This run uses the ASAP7 PDK with modified .lib files. The gates' delay, capacitance and power values were changed, so the results differ from those of the original ASAP7. The other PDK files (.lef, .gds, wire RC) are unchanged.

==> src/rtl/mct_sequencer_if.sv <==
// rtl/mct_sequencer_if.sv - request/select inputs and timing/select outputs of the MCT sequencer
interface mct_sequencer_if #(
  parameter int SELW = 4
);
  logic            RUN;
  logic            INST_REQ;
  logic [SELW-1:0] INST_RSEL;
  logic [SELW-1:0] INST_WSEL;
  logic            CTR_REQ;
  logic [SELW-1:0] CTR_RSEL;
  logic [SELW-1:0] CTR_WSEL;
  logic [11:0]     T_n;
  logic            RT_n;
  logic            WT_n;
  logic            CT_n;
  logic [7:0]      RD_n;
  logic [7:0]      WR_n;
  logic            GRANT_INST;
  logic            GRANT_CTR;
  logic            MCT_DONE;

  modport slave (
    input  RUN, INST_REQ, INST_RSEL, INST_WSEL, CTR_REQ, CTR_RSEL, CTR_WSEL,
    output T_n, RT_n, WT_n, CT_n, RD_n, WR_n, GRANT_INST, GRANT_CTR, MCT_DONE
  );

  modport master (
    output RUN, INST_REQ, INST_RSEL, INST_WSEL, CTR_REQ, CTR_RSEL, CTR_WSEL,
    input  T_n, RT_n, WT_n, CT_n, RD_n, WR_n, GRANT_INST, GRANT_CTR, MCT_DONE
  );
endinterface

==> src/rtl/mct_sequencer.sv <==
// rtl/mct_sequencer.sv - twelve-pulse memory-cycle-time sequencer with gated register transfers
module mct_sequencer #(
  parameter int SELW = 4
) (
  input  logic            SIM_CLK,
  input  logic            SIM_RST,
  mct_sequencer_if.slave  bus
);
  typedef enum logic {ST_IDLE, ST_RUN} state_e;

  localparam logic [SELW:0] NUM_SEL = (SELW+1)'(8);

  state_e          r_state, w_state_nxt;
  logic [3:0]      r_tp, w_tp_nxt;
  logic            r_gi, r_gc, w_gi_nxt, w_gc_nxt;
  logic [SELW-1:0] r_rsel, r_wsel, w_rsel_nxt, w_wsel_nxt;
  logic            w_enter, w_active, w_grant, w_rd_ok, w_wr_ok;
  logic [11:0]     r_t_n, w_t_n;
  logic            r_rt_n, r_wt_n, r_ct_n, r_done;
  logic            w_rt_n, w_wt_n, w_ct_n, w_done;
  logic [7:0]      r_rd_n, r_wr_n, w_rd_n, w_wr_n;

  // Next state and arbitration; r_tp holds TPk as k-1.
  always_comb begin
    w_state_nxt = r_state;
    w_tp_nxt    = r_tp;
    w_gi_nxt    = r_gi;
    w_gc_nxt    = r_gc;
    w_rsel_nxt  = r_rsel;
    w_wsel_nxt  = r_wsel;
    case (r_state)
      ST_IDLE: begin
        w_tp_nxt = 4'd0;
        if (bus.RUN) w_state_nxt = ST_RUN;
      end
      default: begin
        if (r_tp == 4'd11) begin
          w_tp_nxt = 4'd0;
          if (!bus.RUN) w_state_nxt = ST_IDLE;
        end else begin
          w_tp_nxt = r_tp + 4'd1;
        end
      end
    endcase
    w_active = (w_state_nxt == ST_RUN);
    w_enter  = w_active && (w_tp_nxt == 4'd0);
    if (!w_active) begin
      w_gi_nxt = 1'b0;
      w_gc_nxt = 1'b0;
    end else if (w_enter) begin
      w_gc_nxt = bus.CTR_REQ;
      w_gi_nxt = bus.INST_REQ && !bus.CTR_REQ;
      if (bus.CTR_REQ) begin
        w_rsel_nxt = bus.CTR_RSEL;
        w_wsel_nxt = bus.CTR_WSEL;
      end else if (bus.INST_REQ) begin
        w_rsel_nxt = bus.INST_RSEL;
        w_wsel_nxt = bus.INST_WSEL;
      end else begin
        w_rsel_nxt = '0;
        w_wsel_nxt = '0;
      end
    end
    w_grant = w_gi_nxt || w_gc_nxt;
    w_rd_ok = ({1'b0, w_rsel_nxt} < NUM_SEL);
    w_wr_ok = ({1'b0, w_wsel_nxt} < NUM_SEL);
  end

  // Outputs are decoded from the next state so the registered copy lines up with r_state.
  always_comb begin
    w_t_n  = '1;
    w_rd_n = '1;
    w_wr_n = '1;
    w_rt_n = 1'b1;
    w_wt_n = 1'b1;
    w_ct_n = 1'b1;
    w_done = 1'b0;
    if (w_active) begin
      w_t_n  = ~(12'd1 << w_tp_nxt);
      w_done = (w_tp_nxt == 4'd11);
      if (w_grant) begin
        w_rt_n = !(w_tp_nxt == 4'd6);
        w_wt_n = !(w_tp_nxt == 4'd7);
        w_ct_n = !(w_tp_nxt == 4'd9);
        if (w_tp_nxt == 4'd6 && w_rd_ok) w_rd_n = ~(8'd1 << w_rsel_nxt[2:0]);
        if (w_tp_nxt == 4'd7 && w_wr_ok) w_wr_n = ~(8'd1 << w_wsel_nxt[2:0]);
      end
    end
  end

  always_ff @(posedge SIM_CLK or negedge SIM_RST) begin
    if (!SIM_RST) begin
      r_state <= ST_IDLE;
      r_tp    <= 4'd0;
      r_gi    <= 1'b0;
      r_gc    <= 1'b0;
      r_rsel  <= '0;
      r_wsel  <= '0;
      r_t_n   <= '1;
      r_rd_n  <= '1;
      r_wr_n  <= '1;
      r_rt_n  <= 1'b1;
      r_wt_n  <= 1'b1;
      r_ct_n  <= 1'b1;
      r_done  <= 1'b0;
    end else begin
      r_state <= w_state_nxt;
      r_tp    <= w_tp_nxt;
      r_gi    <= w_gi_nxt;
      r_gc    <= w_gc_nxt;
      r_rsel  <= w_rsel_nxt;
      r_wsel  <= w_wsel_nxt;
      r_t_n   <= w_t_n;
      r_rd_n  <= w_rd_n;
      r_wr_n  <= w_wr_n;
      r_rt_n  <= w_rt_n;
      r_wt_n  <= w_wt_n;
      r_ct_n  <= w_ct_n;
      r_done  <= w_done;
    end
  end

  assign bus.T_n        = r_t_n;
  assign bus.RT_n       = r_rt_n;
  assign bus.WT_n       = r_wt_n;
  assign bus.CT_n       = r_ct_n;
  assign bus.RD_n       = r_rd_n;
  assign bus.WR_n       = r_wr_n;
  assign bus.GRANT_INST = r_gi;
  assign bus.GRANT_CTR  = r_gc;
  assign bus.MCT_DONE   = r_done;
endmodule

==> src/flat_wrapper.sv <==
// flat-port wrapper written by rule: the top's interface ports become plain ports
module mct_sequencer_flat 
#(
  parameter int SELW = 4
)
  (SIM_CLK, SIM_RST, bus_RUN, bus_INST_REQ, bus_INST_RSEL, bus_INST_WSEL, bus_CTR_REQ, bus_CTR_RSEL, bus_CTR_WSEL, bus_T_n, bus_RT_n, bus_WT_n, bus_CT_n, bus_RD_n, bus_WR_n, bus_GRANT_INST, bus_GRANT_CTR, bus_MCT_DONE);
  mct_sequencer_if #(.SELW(SELW)) bus_i ();
  input  logic SIM_CLK;
  input  logic SIM_RST;
  input wire logic [$bits(bus_i.RUN)-1:0] bus_RUN;
  input wire logic [$bits(bus_i.INST_REQ)-1:0] bus_INST_REQ;
  input wire logic [$bits(bus_i.INST_RSEL)-1:0] bus_INST_RSEL;
  input wire logic [$bits(bus_i.INST_WSEL)-1:0] bus_INST_WSEL;
  input wire logic [$bits(bus_i.CTR_REQ)-1:0] bus_CTR_REQ;
  input wire logic [$bits(bus_i.CTR_RSEL)-1:0] bus_CTR_RSEL;
  input wire logic [$bits(bus_i.CTR_WSEL)-1:0] bus_CTR_WSEL;
  output wire logic [$bits(bus_i.T_n)-1:0] bus_T_n;
  output wire logic [$bits(bus_i.RT_n)-1:0] bus_RT_n;
  output wire logic [$bits(bus_i.WT_n)-1:0] bus_WT_n;
  output wire logic [$bits(bus_i.CT_n)-1:0] bus_CT_n;
  output wire logic [$bits(bus_i.RD_n)-1:0] bus_RD_n;
  output wire logic [$bits(bus_i.WR_n)-1:0] bus_WR_n;
  output wire logic [$bits(bus_i.GRANT_INST)-1:0] bus_GRANT_INST;
  output wire logic [$bits(bus_i.GRANT_CTR)-1:0] bus_GRANT_CTR;
  output wire logic [$bits(bus_i.MCT_DONE)-1:0] bus_MCT_DONE;
  assign bus_i.RUN = bus_RUN;
  assign bus_i.INST_REQ = bus_INST_REQ;
  assign bus_i.INST_RSEL = bus_INST_RSEL;
  assign bus_i.INST_WSEL = bus_INST_WSEL;
  assign bus_i.CTR_REQ = bus_CTR_REQ;
  assign bus_i.CTR_RSEL = bus_CTR_RSEL;
  assign bus_i.CTR_WSEL = bus_CTR_WSEL;
  assign bus_T_n = bus_i.T_n;
  assign bus_RT_n = bus_i.RT_n;
  assign bus_WT_n = bus_i.WT_n;
  assign bus_CT_n = bus_i.CT_n;
  assign bus_RD_n = bus_i.RD_n;
  assign bus_WR_n = bus_i.WR_n;
  assign bus_GRANT_INST = bus_i.GRANT_INST;
  assign bus_GRANT_CTR = bus_i.GRANT_CTR;
  assign bus_MCT_DONE = bus_i.MCT_DONE;
  mct_sequencer #(.SELW(SELW)) u_core (.SIM_CLK(SIM_CLK), .SIM_RST(SIM_RST), .bus(bus_i));
endmodule
==> config.mk <==
export PLATFORM = asap7
export DESIGN_NAME = mct_sequencer_flat
export DESIGN_NICKNAME = d
export VERILOG_FILES = /design/src/rtl/mct_sequencer_if.sv /design/src/rtl/mct_sequencer.sv /design/src/flat_wrapper.sv
export SDC_FILE = /design/constraint.sdc
export NUM_CORES = 1
export LEC_CHECK = 0
export BC_NLDM_LIB_FILES = /design/modified/asap7sc7p5t_AO_RVT_FF_nldm_211120.lib /design/modified/asap7sc7p5t_INVBUF_RVT_FF_nldm_220122.lib /design/modified/asap7sc7p5t_OA_RVT_FF_nldm_211120.lib /design/modified/asap7sc7p5t_SIMPLE_RVT_FF_nldm_211120.lib /design/modified/asap7sc7p5t_SEQ_RVT_FF_nldm_220123.lib
export BUFFER_PORTS_ARGS = -buffer_cell BUFx4_ASAP7_75t_R
export CAP_MARGIN = 40
export CORE_UTILIZATION = 50
export CORNER = BC
export CTS_CLUSTER_SIZE = 30
export DETAILED_ROUTE_END_ITERATION = 10
export PLACE_DENSITY_LB_ADDON = 0.1
export SYNTH_ARGS = -nofsm -noshare
export SYNTH_HDL_FRONTEND = slang
export SYNTH_SLANG_ARGS = --single-unit
==> constraint.sdc <==
# times in ps, capacitances in fF
create_clock -name SIM_CLK -period 173 [get_ports SIM_CLK]
set_clock_uncertainty 5 [all_clocks]
set_input_delay 17.3 -clock SIM_CLK [delete_from_list [all_inputs] [get_ports SIM_CLK]]
set_output_delay 17.3 -clock SIM_CLK [all_outputs]
set_load 1 [all_outputs]
==> asap7_excerpts/config.mk <==
# Excerpt of asap7/config.mk
# The design's config.mk overrides what is set with ?=.
export DONT_USE_CELLS          = *x1p*_ASAP7* *xp*_ASAP7*
export DONT_USE_CELLS          += SDF* ICG*
export MIN_ROUTING_LAYER       ?= M2
export MIN_CLK_ROUTING_LAYER   ?= M4
export MAX_ROUTING_LAYER       ?= M7
==> asap7_excerpts/tech.lef <==
# Excerpt of asap7/lef/asap7_tech_1x_201209.lef
LAYER M1
  TYPE ROUTING ;
  DIRECTION VERTICAL ;
  PITCH 0.036 ;
  WIDTH 0.018 ;
END M1
LAYER M2
  TYPE ROUTING ;
  DIRECTION HORIZONTAL ;
  WIDTH 0.018 ;
  PITCH 0.045 0.036 ;
END M2
LAYER M3
  TYPE ROUTING ;
  DIRECTION VERTICAL ;
  PITCH 0.036 ;
  WIDTH 0.018 ;
END M3
LAYER M4
  TYPE ROUTING ;
  DIRECTION HORIZONTAL ;
  PITCH 0.048 ;
  WIDTH 0.024 ;
END M4
LAYER M5
  TYPE ROUTING ;
  DIRECTION VERTICAL ;
  PITCH 0.048 ;
  WIDTH 0.024 ;
END M5
LAYER M6
  TYPE ROUTING ;
  DIRECTION HORIZONTAL ;
  PITCH 0.064 ;
  WIDTH 0.032 ;
END M6
LAYER M7
  TYPE ROUTING ;
  DIRECTION VERTICAL ;
  PITCH 0.064 ;
  WIDTH 0.032 ;
  TYPE ROUTING ;
  DIRECTION VERTICAL ;
END M7
# Excerpt of asap7/lef/asap7sc7p5t_28_R_1x_220121a.lef
SITE asap7sc7p5t
  CLASS CORE ;
  SIZE 0.054 BY 0.270 ;
END asap7sc7p5t
==> asap7_excerpts/setRC.tcl <==
# Excerpt of asap7/setRC.tcl
# Resistance in kohm and capacitance in fF, per um of wire. Final timing uses extracted values instead.
set_layer_rc -layer M2 -resistance 4.62311E-02 -capacitance 1.84542E-01
set_layer_rc -layer M3 -resistance 3.63251E-02 -capacitance 1.53955E-01
set_layer_rc -layer M4 -resistance 2.03083E-02 -capacitance 1.89434E-01
set_layer_rc -layer M5 -resistance 1.93005E-02 -capacitance 1.71593E-01
set_layer_rc -layer M6 -resistance 1.18619E-02 -capacitance 1.76146E-01
set_layer_rc -layer M7 -resistance 1.25311E-02 -capacitance 1.47030E-01
set_wire_rc -signal -resistance 3.23151E-02 -capacitance 1.73323E-01
set_wire_rc -clock -resistance 5.13971E-02 -capacitance 1.44549E-01
==> asap7_excerpts/modified/cells.lib <==
/* modified .lib: these are not the original PDK's values */
/* An excerpt, not the whole library; the values are the modified ones that the flow read. It holds,
   for a selection of cell families, the type with the most total area after synthesis of run 1.
   Some cells of the worst setup path after synthesis of run 1 are included. Some of that path's
   arcs have their delay table, with only the index points near the path's slews and loads. Where
   several tables fit an arc's edges, the slowest sets its delay; tables that set no delay on this
   path are left out. Further tables are examples, with their first few index points only. Units and
   nominal conditions, the same in each file, are given once. Everything else is left out. */
/* /design/modified/asap7sc7p5t_AO_RVT_FF_nldm_211120.lib (modified) */
library (asap7sc7p5t_AO_RVT_FF_nldm_211120) {
  delay_model : table_lookup;
  capacitive_load_unit (1,ff);
  leakage_power_unit : "1pW";
  time_unit : "1ps";
  voltage_unit : "1V";
  input_threshold_pct_fall : 50;
  input_threshold_pct_rise : 50;
  nom_voltage : 0.77;
  output_threshold_pct_fall : 50;
  output_threshold_pct_rise : 50;
  slew_lower_threshold_pct_fall : 10;
  slew_lower_threshold_pct_rise : 10;
  slew_upper_threshold_pct_fall : 90;
  slew_upper_threshold_pct_rise : 90;
  lu_table_template (delay_template_7x7_x1) {
    variable_1 : input_net_transition;
    variable_2 : total_output_net_capacitance;
  }
  cell (AOI21x1_ASAP7_75t_R) {
    area : 0.11664;
    leakage_power () {
      value : 32.317;
    }
    pin (Y) {
      direction : output;
      function : "(!A1 * !B) + (!A2 * !B)";
    }
    pin (A1) {
      direction : input;
      capacitance : 1.22739;
    }
    pin (A2) {
      direction : input;
      capacitance : 1.07887;
    }
    pin (B) {
      direction : input;
      capacitance : 1.2292;
    }
  }
  cell (AOI22x1_ASAP7_75t_R) {
    area : 0.1458;
    pin (Y) {
      direction : output;
      function : "(!A1 * !B1) + (!A1 * !B2) + (!A2 * !B1) + (!A2 * !B2)";
      timing () {
        related_pin : "A2";
        timing_sense : negative_unate;
        timing_type : combinational;
        when : "(A1 * !B1 * B2)";
        cell_rise (delay_template_7x7_x1) {
          index_1 ("10, 20, 40");
          index_2 ("1.44, 2.88");
          values ( \
            "8.7684, 11.6105", \
            "10.9917, 13.9669", \
            "14.1161, 17.9633" \
          );
        }
      }
    }
    pin (A1) {
      direction : input;
      capacitance : 1.18692;
    }
    pin (A2) {
      direction : input;
      capacitance : 1.32161;
    }
    pin (B1) {
      direction : input;
      capacitance : 1.09216;
    }
    pin (B2) {
      direction : input;
      capacitance : 1.23607;
    }
  }
}
/* /design/modified/asap7sc7p5t_INVBUF_RVT_FF_nldm_220122.lib (modified) */
library (asap7sc7p5t_INVBUF_RVT_FF_nldm_211120) {
  lu_table_template (delay_template_7x7_x1) {
    variable_1 : input_net_transition;
    variable_2 : total_output_net_capacitance;
  }
  power_lut_template (power_template_7x7_x1) {
    variable_1 : input_transition_time;
    variable_2 : total_output_net_capacitance;
  }
  cell (BUFx2_ASAP7_75t_R) {
    area : 0.0729;
    leakage_power () {
      value : 39.1404;
    }
    pin (Y) {
      direction : output;
      function : "A";
    }
    pin (A) {
      direction : input;
      capacitance : 0.807859;
    }
  }
  cell (BUFx4f_ASAP7_75t_R) {
    area : 0.11664;
    pin (Y) {
      direction : output;
      function : "A";
      timing () {
        related_pin : "A";
        timing_sense : positive_unate;
        timing_type : combinational;
        cell_rise (delay_template_7x7_x1) {
          index_1 ("20, 40");
          index_2 ("5.76, 11.52, 23.04");
          values ( \
            "22.578, 27.4937, 36.8393", \
            "26.8979, 31.9226, 41.302" \
          );
        }
      }
    }
    pin (A) {
      direction : input;
      capacitance : 1.52593;
    }
  }
  cell (INVx1_ASAP7_75t_R) {
    area : 0.04374;
    leakage_power () {
      value : 19.5697;
    }
    pin (Y) {
      direction : output;
      function : "!A";
      timing () {
        related_pin : "A";
        timing_sense : negative_unate;
        timing_type : combinational;
        cell_fall (delay_template_7x7_x1) {
          index_1 ("10, 20");
          index_2 ("5.76, 11.52");
          values ( \
            "11.5037, 20.0036", \
            "13.5995, 22.0387" \
          );
        }
      }
      internal_power () {
        related_pin : "A";
        rise_power (power_template_7x7_x1) {
          index_1 ("5, 10, 20");
          index_2 ("0.72, 1.44, 2.88");
          values ( \
            "0.143625, 0.14792, 0.151445", \
            "0.138286, 0.140871, 0.143488", \
            "0.140151, 0.141161, 0.142004" \
          );
        }
      }
    }
    pin (A) {
      direction : input;
      capacitance : 0.827296;
    }
  }
}
/* /design/modified/asap7sc7p5t_OA_RVT_FF_nldm_211120.lib (modified) */
library (asap7sc7p5t_OA_RVT_FF_nldm_211120) {
  lu_table_template (delay_template_7x7_x1) {
    variable_1 : input_net_transition;
    variable_2 : total_output_net_capacitance;
  }
  cell (OA21x2_ASAP7_75t_R) {
    area : 0.10206;
    leakage_power () {
      value : 88.7947;
    }
    pin (Y) {
      direction : output;
      function : "(A1 * B) + (A2 * B)";
    }
    pin (A1) {
      direction : input;
      capacitance : 0.69256;
    }
    pin (A2) {
      direction : input;
      capacitance : 0.726309;
    }
    pin (B) {
      direction : input;
      capacitance : 0.71268;
    }
  }
  cell (OAI21x1_ASAP7_75t_R) {
    area : 0.11664;
    pin (Y) {
      direction : output;
      function : "(!A1 * !A2) + (!B)";
      timing () {
        related_pin : "A2";
        timing_sense : negative_unate;
        timing_type : combinational;
        cell_rise (delay_template_7x7_x1) {
          index_1 ("5, 10, 20");
          index_2 ("5.76, 11.52, 23.04");
          values ( \
            "15.1892, 25.9943, 47.5884", \
            "16.098, 26.9188, 48.5238", \
            "17.8986, 28.7196, 50.344" \
          );
        }
      }
    }
    pin (A1) {
      direction : input;
      capacitance : 1.38792;
    }
    pin (A2) {
      direction : input;
      capacitance : 1.20839;
    }
    pin (B) {
      direction : input;
      capacitance : 1.54436;
    }
  }
}
/* /design/modified/asap7sc7p5t_SIMPLE_RVT_FF_nldm_211120.lib (modified) */
library (asap7sc7p5t_SIMPLE_RVT_FF_nldm_250407) {
  lu_table_template (delay_template_7x7) {
    variable_1 : input_net_transition;
    variable_2 : total_output_net_capacitance;
  }
  power_lut_template (power_template_7x7) {
    variable_1 : input_transition_time;
    variable_2 : total_output_net_capacitance;
  }
  cell (AND2x2_ASAP7_75t_R) {
    area : 0.08748;
    cell_leakage_power : 38.3836;
    leakage_power () {
      value : 38.3836;
    }
    pin (Y) {
      direction : output;
      function : "(A * B)";
      timing () {
        related_pin : "A";
        timing_sense : positive_unate;
        timing_type : combinational;
        cell_rise (delay_template_7x7) {
          index_1 ("5, 10, 20");
          index_2 ("1.44, 2.88, 5.76");
          values ( \
            "9.52887, 11.1605, 13.9751", \
            "10.1649, 11.795, 14.6058", \
            "11.3, 12.9387, 15.7579" \
          );
        }
      }
    }
    pin (A) {
      direction : input;
      capacitance : 0.650356;
    }
    pin (B) {
      direction : input;
      capacitance : 0.663563;
    }
  }
  cell (NAND2x1_ASAP7_75t_R) {
    area : 0.08748;
    cell_leakage_power : 43.8137;
    leakage_power () {
      value : 43.8137;
    }
    pin (Y) {
      direction : output;
      function : "(!A) + (!B)";
      timing () {
        related_pin : "A";
        timing_sense : negative_unate;
        timing_type : combinational;
        cell_rise (delay_template_7x7) {
          index_1 ("5, 10");
          index_2 ("0.72, 1.44");
          values ( \
            "5.9713, 7.51304", \
            "7.23336, 8.78431" \
          );
        }
      }
    }
    pin (A) {
      direction : input;
      capacitance : 1.07898;
    }
    pin (B) {
      direction : input;
      capacitance : 1.08055;
    }
  }
  cell (NOR2x1_ASAP7_75t_R) {
    area : 0.08748;
    cell_leakage_power : 24.3126;
    leakage_power () {
      value : 24.3126;
    }
    pin (Y) {
      direction : output;
      function : "(!A * !B)";
      timing () {
        related_pin : "A";
        timing_sense : negative_unate;
        timing_type : combinational;
        cell_rise (delay_template_7x7) {
          index_1 ("5, 10, 20");
          index_2 ("0.72, 1.44, 2.88");
          values ( \
            "7.20765, 9.21438, 13.1393", \
            "8.5023, 10.5731, 14.5176", \
            "10.1702, 12.6392, 17.0222" \
          );
        }
      }
    }
    pin (A) {
      direction : input;
      capacitance : 1.44896;
    }
    pin (B) {
      direction : input;
      capacitance : 1.46857;
    }
  }
  cell (OR3x1_ASAP7_75t_R) {
    area : 0.08748;
    cell_leakage_power : 29.8507;
    leakage_power () {
      value : 29.8507;
    }
    pin (Y) {
      direction : output;
      function : "(A) + (B) + (C)";
      timing () {
        related_pin : "C";
        timing_sense : positive_unate;
        timing_type : combinational;
        cell_fall (delay_template_7x7) {
          index_1 ("10, 20, 40");
          index_2 ("1.44, 2.88");
          values ( \
            "16.239, 19.2198", \
            "17.4227, 20.4048", \
            "19.2674, 22.3357" \
          );
        }
      }
      internal_power () {
        related_pin : "C";
        rise_power (power_template_7x7) {
          index_1 ("5, 10");
          index_2 ("0.72, 1.44");
          values ( \
            "0.389531, 0.402278", \
            "0.379834, 0.38997" \
          );
        }
      }
    }
    pin (A) {
      direction : input;
      capacitance : 0.719065;
    }
    pin (B) {
      direction : input;
      capacitance : 0.674506;
    }
    pin (C) {
      direction : input;
      capacitance : 0.710895;
    }
  }
  cell (TIEHIx1_ASAP7_75t_R) {
    area : 0.04374;
    cell_leakage_power : 0.475665;
    leakage_power () {
      value : 0.475665;
    }
    pin (H) {
      direction : output;
      function : "1";
    }
  }
}
/* /design/modified/asap7sc7p5t_SEQ_RVT_FF_nldm_220123.lib (modified) */
library (asap7sc7p5t_SEQ_RVT_FF_nldm_220123) {
  lu_table_template (delay_template_7x7) {
    variable_1 : input_net_transition;
    variable_2 : total_output_net_capacitance;
  }
  power_lut_template (passive_power_template_7x1) {
    variable_1 : input_transition_time;
  }
  cell (DFFASRHQNx1_ASAP7_75t_R) {
    area : 0.37908;
    leakage_power () {
      value : 116.309;
    }
    pin (QN) {
      direction : output;
      function : "IQN";
      timing () {
        related_pin : "CLK";
        timing_sense : non_unate;
        timing_type : rising_edge;
        cell_fall (delay_template_7x7) {
          index_1 ("5, 10");
          index_2 ("1.44, 2.88");
          values ( \
            "35.9922, 41.6134", \
            "37.3603, 42.9821" \
          );
        }
      }
    }
    pin (CLK) {
      direction : input;
      capacitance : 0.62894;
      internal_power () {
        when : "(!D * !RESETN * !SETN * !QN)";
        rise_power (passive_power_template_7x1) {
          index_1 ("5, 10, 20");
          values ( \
            "0.38133, 0.375812, 0.370468" \
          );
        }
      }
    }
    pin (D) {
      direction : input;
      capacitance : 0.779286;
    }
    pin (RESETN) {
      direction : input;
      capacitance : 1.00364;
    }
    pin (SETN) {
      direction : input;
      capacitance : 1.45558;
    }
    ff (IQN,IQNN) {
      clear : "!SETN";
      clocked_on : "CLK";
      next_state : "!D";
      preset : "!RESETN";
    }
  }
}
(results with the modified .lib)
Word-level counts from Yosys, hierarchy flattened
Cells that the tools add are included.

Bits in registers: 47. Bits of input ports: 21. Output and inout port bits: 34. Word-level logic and storage cells: 68.

Add/subtract/negate cells: 1. Order comparisons: 2. Equality and inequality tests: 5. Shift operators: 3. Muxes and demuxes: 31. Bitwise operators: 3. Reductions and logical operators: 10.

Operators by type and width (count): 2-to-1 mux 8 bit (6); 2-to-1 mux 4 bit (10); inverter 8 bit (2); left shift 1 x 3 -> 8 bit (first input constant) (2); 2-to-1 mux 1 bit (14); equality test 4 bit (second input constant) (3); 2-to-1 mux 12 bit (1); inverter 12 bit (1); left shift 1 x 4 -> 12 bit (first input constant) (1); equality test 4 x 3 -> 1 bit (second input constant) (2); < comparator 4 bit (second input constant) (2); adder 4 x 1 -> 4 bit (second input constant) (1); logical AND 1 bit (4); logical NOT 1 bit (4); logical NOT 4 bit (1); logical OR 1 bit (1).

Depth between registers and ports, before layout
Gate-level depths: netlist of run 1.

Depth after elaboration: 12. Mapped depth: 8. Depth with buffers taken out: 7.

Least setup slack after synthesis of run 1
Ideal clock, no wire load.

Kind: flip-flop to flip-flop. Start: register u_core.r_tp[0]. End: register u_core.r_ct_n (netlist: u_core.bus.CT_n). Library setup time: 12.9 ps. Data arrival time: 174.8 ps. Data required time: 155.1 ps. Setup slack: -19.7 ps. Stages on the path, launching flop included: 9. Buffers on the path: 2. Clock period less this slack: 192.7 ps. Cell sequence: DFFASRHQNx1 -> BUFx4f -> OR3x1 -> AOI22x1 -> INVx1 -> OA21x2 -> OAI21x1 -> BUFx4f -> OR2x2.

Longest elaborated chain between the ends: 10. Elaborated cells on any way between the ends: 17. Classes of those cells: 1 x add/sub; 2 x eq/ne; 10 x mux; 4 x reduce/logical.

RTL lines: start: declaration (line mct_sequencer.sv:14) `logic [3:0] r_tp, w_tp_nxt;`; start signal: assignment (line mct_sequencer.sv:108) `r_tp <= w_tp_nxt;`; adder 4 x 1 -> 4 bit or equality test 4 bit (tied branches) (line mct_sequencer.sv:41, mct_sequencer.sv:37); 2-to-1 mux 4 bit (line mct_sequencer.sv:37) `if (r_tp == 4'd11) begin`; 2-to-1 mux 4 bit (line mct_sequencer.sv:31) `case (r_state)`; logical NOT 4 bit (line mct_sequencer.sv:46) `w_enter = w_active && (w_tp_nxt == 4'd0);`; logical AND 1 bit (line mct_sequencer.sv:46); 2-to-1 mux 1 bit (line mct_sequencer.sv:50) `end else if (w_enter) begin`; 2-to-1 mux 1 bit (line mct_sequencer.sv:47) `if (!w_active) begin`; logical OR 1 bit (line mct_sequencer.sv:64) `w_grant = w_gi_nxt || w_gc_nxt;`; 2-to-1 mux 1 bit (line mct_sequencer.sv:81) `if (w_grant) begin`; 2-to-1 mux 1 bit (*) (line mct_sequencer.sv:78) `if (w_active) begin`; named net u_core.w_ct_n (line mct_sequencer.sv:20) `logic w_rt_n, w_wt_n, w_ct_n, w_done;`; end signal: assignment (line mct_sequencer.sv:118) `r_ct_n <= w_ct_n;`; end: declaration (line mct_sequencer.sv:19) `logic r_rt_n, r_wt_n, r_ct_n, r_done;`.

The timed path passes the listed nets; every way through them passes the cells marked *.

Final worst setup path of run 1
Start: register u_core.r_tp[0]. End: register u_core.r_wr_n[0] (netlist: u_core.bus.WR_n[0]).

Longest elaborated chain between the ends: 12. Elaborated cells on any way between the ends: 23. Classes of those cells: 1 x add/sub; 1 x order compare; 2 x eq/ne; 1 x shift; 13 x mux; 1 x bitwise; 4 x reduce/logical.

RTL lines: adder 4 x 1 -> 4 bit or equality test 4 bit (tied branches) (line mct_sequencer.sv:41, mct_sequencer.sv:37); 2-to-1 mux 4 bit (line mct_sequencer.sv:37); 2-to-1 mux 4 bit (line mct_sequencer.sv:31); logical NOT 4 bit (line mct_sequencer.sv:46); logical AND 1 bit (line mct_sequencer.sv:46); 2-to-1 mux 4 bit (line mct_sequencer.sv:50); 2-to-1 mux 4 bit (line mct_sequencer.sv:47); < comparator 4 bit or left shift 1 x 3 -> 8 bit (tied branches) (line mct_sequencer.sv:66, mct_sequencer.sv:86); logical AND 1 bit or inverter 8 bit (tied branches) (line mct_sequencer.sv:86) `if (w_tp_nxt == 4'd7 && w_wr_ok) w_wr_n = ~(8'd1 << w_wsel_nxt[2:0]);`; 2-to-1 mux 8 bit (line mct_sequencer.sv:86); 2-to-1 mux 8 bit (line mct_sequencer.sv:81); 2-to-1 mux 8 bit (*) (line mct_sequencer.sv:78); named net u_core.w_wr_n[0] (line mct_sequencer.sv:21) `logic [7:0] r_rd_n, r_wr_n, w_rd_n, w_wr_n;`; end signal: assignment (line mct_sequencer.sv:115) `r_wr_n <= w_wr_n;`; end: declaration (line mct_sequencer.sv:21).

Marked as above.

Cells and area after synthesis of run 1, for the excerpt's cell types
Cells by type: DFFASRHQNx1 (count 47, total area 17.817 sq um); INVx1 (count 53, total area 2.318 sq um); OR3x1 (count 21, total area 1.837 sq um); NAND2x1 (count 12, total area 1.050 sq um); OA21x2 (count 10, total area 1.021 sq um); AOI21x1 (count 8, total area 0.933 sq um); AND2x2 (count 9, total area 0.787 sq um); BUFx2 (count 7, total area 0.510 sq um); NOR2x1 (count 5, total area 0.437 sq um); BUFx4f (count 3, total area 0.350 sq um); OAI21x1 (count 3, total area 0.350 sq um); AOI22x1 (count 1, total area 0.146 sq um); TIEHIx1 (count 1, total area 0.044 sq um); other types (13) (count 49, total area 5.074 sq um); total (count 229, total area 32.674 sq um).

Worst setup path after synthesis of run 1, arc by arc
Ideal clock, no wire load.

Kind: flip-flop to flip-flop. Launch clock arrival: 0.0 ps.

Arcs: DFFASRHQNx1 (timing arc CLK to QN, edge in and out rise to fall, input transition 0.0 ps, load 1.53 fF, cell delay 35.0 ps); BUFx4f (timing arc A to Y, edge in and out fall to fall, input transition 17.4 ps, load 8.05 fF, cell delay 24.5 ps); OR3x1 (timing arc C to Y, edge in and out fall to fall, input transition 16.2 ps, load 2.34 fF, cell delay 18.8 ps); AOI22x1 (timing arc A2 to Y, edge in and out fall to rise, input transition 11.5 ps, load 2.69 fF, cell delay 11.6 ps); INVx1 (timing arc A to Y, edge in and out rise to fall, input transition 17.9 ps, load 6.66 fF, cell delay 14.5 ps); OA21x2 (timing arc B to Y, edge in and out fall to fall, input transition 22.4 ps, load 1.21 fF, cell delay 12.9 ps); OAI21x1 (timing arc A2 to Y, edge in and out fall to rise, input transition 5.6 ps, load 7.60 fF, cell delay 18.8 ps); BUFx4f (timing arc A to Y, edge in and out rise to rise, input transition 36.2 ps, load 6.90 fF, cell delay 27.1 ps); OR2x2 (timing arc A to Y, edge in and out rise to rise, input transition 17.0 ps, load 0.78 fF, cell delay 11.8 ps).

Data arrival time: 174.8 ps. Data required time: 155.1 ps. Setup slack: -19.7 ps.

(results with the modified .lib)
==> results.py, run 1 <==
metrics = {
    "run_status": {
        "status": "complete, no violations",
    },
    "pwr": {
        "switching_share_pct": 36.0,
        "ir_drop_uv": 8790,
        "power.internal_mw": 1.15,
        "pwr-share-comb_pct": 43.3,
        "power.density_mw_per_mm2": 39400,
        "netSwitchingPower_mw": 0.645,
        "cellLeakagePower_nw": 13.7,
        "p_clk_share_pct": 19.5,
        "pwr-share-seq_pct": 37.3,
    },
    "critical_path": {
        "regToRegSetupSlack_ps": 3,
        "endpoint_kind": "register",
        "cpMostUsedCell": "OR3x1",
        "timing.rr.end": "u_core.bus.WR_n[0]",
        "cp.required_ps": 223,
        "reg2reg_depth": 7,
        "slowest_delay_ps": 46,
        "crit_fanout": 7,
        "crit_start": "u_core.r_tp[0]",
        "path_class": "register to register",
        "crit_slowest_cell": "DFFASRHQNx1",
        "rr_startpoint": "u_core.r_tp[0]",
        "crit_arrival_ps": 220,
        "cp-start-kind": "register",
        "crit_chain": "OR3x1, AOI22x1, INVx2, BUFx4f, OR4x1, AO21x1, OR3x1",
    },
    "timing": {
        "worst-slew-pin-transition_ps": 90.3,
        "relSlewSlack_pct": 71.8,
        "finalSetupViolCount": 0,
        "drv_slew": 0,
        "hold_viol": 0,
        "finalCritPeriodShare_pct": 98.2,
        "rsz0062_at_grt": "no",
        "hold_ws_ps": 1.98,
        "max_freq_mhz": 5890,
        "min_period_ps": 170,
    },
    "clock_network": {
        "path_clk_slew_ps": 47,
        "clk_latency_ps": 57,
        "cts.path.max_buffers": 2,
        "cts_sinks": 47,
        "clockRootBuffer": "BUFx2",
        "h-tree-depth": 2,
        "cts_buffers": 5,
        "cts_tree": "done",
    },
    "route": {
        "viasPerCell": 5.78,
        "remaining_drc_errors": 0,
        "wl_per_cell_um": 1.42,
        "ant_nets": 0,
        "drtIter0Drc": 45,
        "finalWirelength_um": 604,
        "wl_m3_um": 290,
        "firstDrtPassIters": 2,
        "routed-wl-m4_um": 90,
        "num_vias": 2449,
        "wirelength_m2_um": 204,
    },
    "synth": {
        "ys_async_sr_fraction_pct": 100,
        "synth-warning-count": 1,
        "syn_area_sq_um": 32.7,
        "synth_flop_cell": "DFFASRHQNx1",
        "netlist-cell-type-count": 26,
        "ys_seq_elements": 47,
        "syn_avg_cell_area_sq_um": 0.143,
        "synth-seq-area-share_pct": 54.5,
        "syn-instance-count": 229,
    },
    "floorplan": {
        "dieArea_sq_um": 102,
        "die-height_um": 10.1,
        "num_rows": 29,
        "die_w_um": 10.1,
        "start_util_pct": 51.9,
        "ios": 55,
        "core-area_sq_um": 63.0,
    },
    "finish": {
        "final_cell_area_sq_um": 45.5,
        "num_antenna_cells": 0,
        "finish.utilization_pct": 72.3,
        "fill_cells": 345,
        "fin_nets": 386,
        "area_growth_pct": 39.4,
        "final_common_cell": "BUFx4",
        "layout_common_cells": "BUFx4 (54), INVx1 (51), DFFASRHQNx1 (47), TIEHIx1 (47), BUFx2 (30)",
        "drive_gt1_share_pct": 35.0,
    },
    "min_path": {
        "worst_hold_path_type": "input port to register",
        "min_from": "bus_RUN",
        "hold_depth": 5,
        "min_to": "u_core.bus.GRANT_CTR",
    },
    "placed_design": {
        "place_congestion": 0.535,
        "dpl-instance-area_sq_um": 42.2,
        "post-dp-hpwl_um": 442,
        "numPortBuffers": 54,
    },
    "grt": {
        "grt_pass1_vias": 2177,
        "grt_pass1_wl_um": 971,
        "track_usage_pct": 7.45,
        "grt_max_degree": 20,
        "grt-ovfl-total": 0,
    },
    "job": {
        "maxCapViolCount": 0,
    },
}
## kinds of logic after synthesis
kind of cell / count (synthesis) / share of synthesized area [%]
buffers and inverters: 65 / 10.4
other: 1 / 0.134
and+or+nand+nor: 80 / 22.9
DFF: 47 / 54.5
AOI/OAI and AO/OA: 36 / 12.0
## critical path: cells and delay by family, from the launching register on
family	cells	cell delay, ps
and+or+nand+nor	3	52
buffers and inverters	2	34
DFF	1	46
AOI/OAI and AO/OA	2	30
## registers in the layout, summed over array words and instances, names as in the netlist, 4 cells and up
name	flops
u_core.bus.WR_n	8
u_core.bus.RD_n	8
u_core.bus.T_n	12
u_core.r_tp	4
u_core.r_wsel	4
u_core.r_rsel	4
## area by class of cell
cell class | instances | area [sq um] | share of cell area [%]
inverters | 53 | 2.35 | 5.16
tie cells | 47 | 2.06 | 4.51
clock inverters | 1 | 0.0729 | 0.160
flip-flops and latches | 47 | 17.8 | 39.1
multi-input cells | 117 | 11.5 | 25.3
clock buffers | 7 | 1.04 | 2.27
repair buffers | 94 | 9.00 | 19.8
well taps | 58 | 1.69 | 3.71
## stage by stage
step / power (mW) / setup WS, ps / setup TNS (ps) / std cells
after floorplan: 1.25 / -15.5 / -159 / 275
after detailed placement: 1.41 / 6.40 / 0 / 388
after global placement: 1.41 / 10.2 / 0 / 388
final: 1.80 / 3.11 / 0 / 424
after CTS: 1.79 / 0.0694 / 0 / 420
after global routing: 1.85 / 0.119 / 0 / 424
## power by group through the flow
stage / Clock, mW / Combinational (mW) / Sequential [mW]
floorplan: 0 / 0.559 / 0.687
detailed placement: 0 / 0.731 / 0.683
CTS: 0.351 / 0.766 / 0.669
global placement: 0 / 0.725 / 0.682
finish: 0.349 / 0.777 / 0.669
global route: 0.362 / 0.808 / 0.676
## timing repair
item	4_1_cts	5_1_grt
endpoints found under the hold margin	35	6
gates resized for setup	0	3
setup buffers	0	2
pin swaps	1	3
cloned	1	0
endpoints found under the setup margin	3	13
hold buffers	23	3
## layer usage
layer | vias to the layer above | GRT usage, % | part of all wire, %
M3 | 177 | 14.6 | 48
M7 | - | 0 | 0
M2 | 1278 | 16.3 | 34
M1 | 970 | - | -
M4 | 24 | 3.89 | 15
M5 | 0 | 1.99 | 3.0
M6 | 0 | 0 | 0
## worst max path at each step
stage,end,slack [ps],depth (start not counted)
floorplan,u_core.bus.RD_n[4],-16,8
global placement,u_core.bus.CT_n,10,6
detailed placement,u_core.bus.CT_n,6,6
CTS,u_core.bus.RD_n[7],0.07,7
global route,u_core.bus.WR_n[1],0.1,7
finish,u_core.bus.WR_n[0],3,7
## synthesized netlist by cell type, types with 5 or more instances
library cell	number	share of area (%)
NAND2x1	12	3.2
AOI21x1	8	2.9
OR2x2	5	1.3
OR3x1	21	5.6
NOR2x1	5	1.3
OR4x1	17	5.3
AO21x1	10	2.7
INVx1	53	7.1
DFFASRHQNx1	47	55
OA21x2	10	3.1
AND2x2	9	2.4
BUFx2	7	1.6
No activity file was read; power rests on OpenSTA's default activity.
==> run 2, diff against run 1 <==
Settings changed: BUFFER_PORTS_ARGS -buffer_cell BUFx4_ASAP7_75t_R to not set, CORE_UTILIZATION 50 to 56, DONT_BUFFER_PORTS set to 1.
(results with the modified .lib)
==> run 2 against run 1 <==
  * Maximum frequency down 1.5%
  * Non-clock buffer count shrank 21
  * Clock power about the same
  * Total power is 1.0% higher
  * Hold slack got worse by 0.67 ps
  * Global-route usage grew 1.3 points
  * Clock-buffer cell count unchanged
  * Wire length is 5.5% higher
  * Sequential power is 1% higher
  * Critical path type unchanged
==> results.py, run 2 (synthesized netlist as in run 1, its figures left out) <==
metrics = {
    "clock_network": {
        "path_clk_slew_ps": 44,
        "cts_tree": "done",
        "cts_buffers": 5,
        "clk_latency_ps": 56,
        "clockRootBuffer": "BUFx2",
        "h-tree-depth": 2,
        "cts_sinks": 47,
        "cts.path.max_buffers": 2,
    },
    "finish": {
        "fin_nets": 365,
        "final_common_cell": "BUFx2",
        "layout_common_cells": "BUFx2 (53), INVx1 (51), DFFASRHQNx1 (47), TIEHIx1 (47), OR3x1 (21)",
        "largest_register_ff_count": 12,
        "finish.utilization_pct": 77.6,
        "drive_gt1_share_pct": 31.6,
        "fin_cells": 399,
        "final_cell_area_sq_um": 42.8,
        "area_growth_pct": 30.9,
        "num_antenna_cells": 0,
    },
    "grt": {
        "grt-ovfl-total": 0,
        "grt_pass1_wl_um": 1010,
        "grt_pass1_vias": 2170,
        "grt_max_degree": 48,
        "track_usage_pct": 8.76,
    },
    "critical_path": {
        "crit_slowest_cell": "DFFASRHQNx1",
        "crit_chain": "OR3x1, AOI22x1, BUFx3, AND4x1, NOR2x1, OR3x1",
        "cp-start-kind": "register",
        "cp.required_ps": 224,
        "slowest_delay_ps": 50,
        "path_class": "register to register",
        "crit_fanout": 12,
        "regToRegSetupSlack_ps": 0.5,
        "cpMostUsedCell": "OR3x1",
        "path_buf_inv": 1,
        "crit_arrival_ps": 223,
        "endpoint_kind": "register",
        "cp_top_family": "simple AND/OR/NAND/NOR gates",
    },
    "pwr": {
        "cellLeakagePower_nw": 11.5,
        "pwr-share-comb_pct": 43.5,
        "netSwitchingPower_mw": 0.661,
        "switching_share_pct": 36.4,
        "p_clk_share_pct": 19.2,
        "ir_drop_uv": 9930,
        "pwr-share-seq_pct": 37.4,
        "power_mw": 1.81,
        "power.internal_mw": 1.15,
        "power.density_mw_per_mm2": 42400,
    },
    "timing": {
        "max_freq_mhz": 5800,
        "finalSetupViolCount": 0,
        "tns_ps": 0,
        "hold_viol": 0,
        "finalCritPeriodShare_pct": 99.7,
        "worst-slew-pin-transition_ps": 110,
        "min_period_ps": 172,
        "relSlewSlack_pct": 65.7,
        "rsz0062_at_grt": "yes",
        "drv_slew": 0,
        "hold_ws_ps": 1.32,
        "finalWorstSetupSlack_ps": 0.537,
    },
    "floorplan": {
        "ios": 55,
        "num_rows": 27,
        "die-height_um": 9.64,
        "dieArea_sq_um": 92.9,
        "die_w_um": 9.64,
        "start_util_pct": 59.3,
        "core-area_sq_um": 55.1,
    },
    "route": {
        "num_vias": 2415,
        "finalWirelength_um": 637,
        "wl_per_cell_um": 1.60,
        "viasPerCell": 6.05,
        "ant_nets": 0,
        "drtIter0Drc": 21,
        "wirelength_m2_um": 214,
        "remaining_drc_errors": 0,
        "wl_m3_um": 311,
        "routed-wl-m4_um": 84,
        "highest_layer": "M5",
        "firstDrtPassIters": 4,
    },
    "placed_design": {
        "dpl.cell_count": 328,
        "post-dp-hpwl_um": 414,
        "dpl-instance-area_sq_um": 36.3,
        "place_congestion": 0.531,
        "pre_cts_slack_ps": -16.5,
        "numPortBuffers": 0,
    },
    "job": {
        "maxCapViolCount": 0,
    },
    "min_path": {
        "worst_hold_path_type": "input port to register",
    },
    "run_status": {
        "status": "complete, no violations",
    },
}
[run 2: metal layers]
layer  global-route usage [%]  vias to the layer above
M3                       17.3                      168
M1                          -                      928
M7                          0                        -
M5                       3.22                        0
M4                       4.17                       29
M6                          0                        0
M2                       18.5                     1290
[run 2: area by class of cell]
class,instances,area [sq um]
flip-flops and latches,47,17.8
fillers,270,12.3
multi-input cells,117,11.6
repair buffers,73,6.27
inverters,53,2.35
tie cells,47,2.06
well taps,54,1.57
clock buffers,7,1.04
clock inverters,1,0.0729
[run 2: path summary, 6_finish.rpt]
path,end,cells after the start,start
max,u_core.bus.RD_n[4],6,u_core.r_tp[0]
min,u_core.r_rsel[1],6,bus_INST_RSEL[1]
max in group asynchronous,u_core.bus.RD_n[6],4,SIM_RST
max reg2reg,u_core.bus.RD_n[4],6,u_core.r_tp[0]
min reg2reg,u_core.r_wsel[2],2,u_core.r_wsel[2]
min in group asynchronous,u_core.r_tp[0],4,SIM_RST
[run 2: what timing repair did]
item | in CTS | in global routing
pin swaps | 1 | 3
endpoints found under the setup margin | 24 | 18
setup buffers | 1 | 10
endpoints found under the hold margin | 78 | 12
hold buffers | 48 | 4
gates cloned | 1 | 0
[run 2: power groups by stage]
stage               registers (mW)  logic (mW)  clock network [mW]
global route                 0.684       0.819               0.362
CTS                          0.671       0.682               0.349
detailed placement           0.697       0.575                   0
floorplan                    0.687       0.559                   0
global placement             0.695       0.570                   0
finish                       0.678       0.788               0.348
[run 2: worst min-delay path, stage by stage]
cell     delay, ps
BUFx2           13
AOI21x1          7
AO21x1           8
BUFx2           16
NAND2x1          5
OA21x2           8
==> run 3, diff against run 2 <==
Settings changed: HOLD_SLACK_MARGIN set to 10.0.
(results with the modified .lib)
==> run 3 against run 2 <==
  * The flow now finishes with violations (negative setup slack)
  * Hold slack better by 11 ps
  * Utilization rose by 1.9 points
  * Register-to-register slack lost 2 ps
  * Sequential share of layout area fell by 0.97 points
  * Setup slack got worse by 2.0 ps
  * First-iteration DRC count up 67%
  * Total power is 1.3% higher
  * Combinational power rose by 2.9%
==> results.py, run 3 (synthesized netlist as in run 1, its figures left out) <==
metrics = {
    "placed_design": {
        "place_congestion": 0.531,
        "post-dp-hpwl_um": 414,
        "numPortBuffers": 0,
        "dpl.cell_count": 328,
    },
    "grt": {
        "top_usage_layer": "M2",
        "gr-usage-m2_pct": 18.9,
        "grt.m3_usage_pct": 17.9,
        "grt_use_m4_pct": 4.12,
        "track_usage_pct": 9.00,
        "grt_pass1_wl_um": 1040,
        "grt-ovfl-total": 0,
        "grt_pass1_vias": 2239,
        "grt_max_degree": 48,
    },
    "critical_path": {
        "cpMostUsedCell": "OR4x1",
        "regToRegSetupSlack_ps": -1,
        "crit_fanout": 8,
        "crit_slowest_cell": "DFFASRHQNx1",
        "slowest_delay_ps": 50,
        "cp.required_ps": 223,
        "path_buf_inv": 2,
        "timing.rr.end": "u_core.bus.WR_n[3]",
        "cp-start-kind": "register",
        "crit_arrival_ps": 224,
        "crit_chain": "OR3x1, AOI22x1, INVx2, BUFx6f, OR4x1, AND2x2, OR4x1",
        "reg2reg_depth": 7,
        "cp_top_family": "simple AND/OR/NAND/NOR gates",
        "endpoint_kind": "register",
        "rr_startpoint": "u_core.r_tp[1]",
        "path_class": "register to register",
    },
    "timing": {
        "drv_slew": 0,
        "worst-slew-pin-transition_ps": 95.5,
        "finalCritPeriodShare_pct": 101,
        "hold_ws_ps": 12.5,
        "finalSetupViolCount": 8,
        "tns_ps": -6.47,
        "hold_viol": 0,
        "rsz0062_at_grt": "yes",
        "max_freq_mhz": 5730,
        "finalWorstSetupSlack_ps": -1.44,
        "min_period_ps": 174,
        "relSlewSlack_pct": 70.2,
    },
    "route": {
        "firstDrtPassIters": 4,
        "remaining_drc_errors": 0,
        "ant_nets": 0,
        "finalWirelength_um": 672,
        "num_vias": 2520,
        "viasPerCell": 6.10,
        "wl_per_cell_um": 1.63,
        "drtIter0Drc": 35,
    },
    "finish": {
        "fin_nets": 379,
        "final_common_cell": "BUFx2",
        "finish.utilization_pct": 79.4,
        "drive_gt1_share_pct": 34.3,
        "fill_cells": 265,
        "fin_cells": 413,
        "largest_register_ff_count": 12,
        "num_antenna_cells": 0,
        "area_growth_pct": 34.0,
        "layout_common_cells": "BUFx2 (67), INVx1 (51), DFFASRHQNx1 (47), TIEHIx1 (47), OR3x1 (21)",
    },
    "pwr": {
        "ir_drop_uv": 11000,
        "cellLeakagePower_nw": 11.8,
        "power_mw": 1.84,
        "power.density_mw_per_mm2": 42000,
    },
    "floorplan": {
        "die-height_um": 9.64,
        "die_w_um": 9.64,
        "core-area_sq_um": 55.1,
        "dieArea_sq_um": 92.9,
        "start_util_pct": 59.3,
        "ios": 55,
        "num_rows": 27,
    },
    "clock_network": {
        "cts_sinks": 47,
        "cts_tree": "done",
        "h-tree-depth": 2,
        "clk_latency_ps": 56,
        "cts_buffers": 5,
        "clockRootBuffer": "BUFx2",
        "cts.path.max_buffers": 2,
        "path_clk_slew_ps": 45,
    },
    "job": {
        "maxCapViolCount": 0,
    },
    "min_path": {
        "worst_hold_path_type": "input port to asynchronous set/reset pin",
    },
    "run_status": {
        "status": "finished, violations left",
        "violations": "negative setup slack",
    },
}
[run 3: cell types whose count changed in the layout (fill, tap and decap cells not counted), sizes merged]
cell,before,now
BUF,80,94
[run 3: layout make-up]
cell class,instances,area [sq um],area share (%)
clock inverter,1,0.0729,0.167
clock buffer,7,1.04,2.36
inverter,53,2.35,5.36
multi-input combinational,117,11.6,26.5
sequential,47,17.8,40.7
timing repair buffer,87,7.29,16.7
tap,54,1.57,3.60
tie,47,2.06,4.70
[run 3: stage by stage]
stage               worst slack, ps  instance area [sq um]
global route                  -3.35                   43.8
CTS                           0.192                   42.2
detailed placement            -16.5                   36.3
global placement              -14.1                   36.3
finish                        -1.44                   43.8
floorplan                     -15.5                   34.8
[run 3: repair_timing]
item,4_1_cts,5_1_grt
cloned,1,0
pin swaps,1,3
hold buffers,60,5
hold endpoints to repair,78,7
setup endpoints to repair,24,16
setup buffers,1,11
[run 3: where the power goes]
part,switching [mW],internal (mW)
clock,0.164,0.183
combinational,0.435,0.376
sequential,0.0728,0.606
[run 3: routing by layer]
layer | share of wire (%) | wire (um) | vias to the layer above
M4 | 13 | 90 | 38
M3 | 51 | 340 | 198
M5 | 3.9 | 26 | 0
M6 | 0 | 0 | 0
M1 | - | - | 956
M2 | 32 | 215 | 1328
M7 | 0 | 0 | -
[run 3: how the worst max path moves through the flow]
| stage | startpoint | end | cells after the start |
|---|---|---|---|
| CTS | u_core.r_tp[0] | u_core.bus.CT_n | 6 |
| detailed placement | u_core.r_tp[1] | u_core.bus.CT_n | 6 |
| finish | u_core.r_tp[1] | u_core.bus.WR_n[3] | 7 |
| floorplan | u_core.r_tp[1] | u_core.bus.RD_n[4] | 8 |
| global route | u_core.r_tp[1] | u_core.bus.RD_n[6] | 6 |
| global placement | u_core.r_tp[1] | u_core.bus.CT_n | 6 |
[run 3: worst reg2reg max path: stages (launching register included)]
cell and delay (ps):
DFFASRHQNx1 50, OR3x1 21, AOI22x1 16, INVx2 13, BUFx6f 21, OR4x1 17, AND2x2 10, OR4x1 18
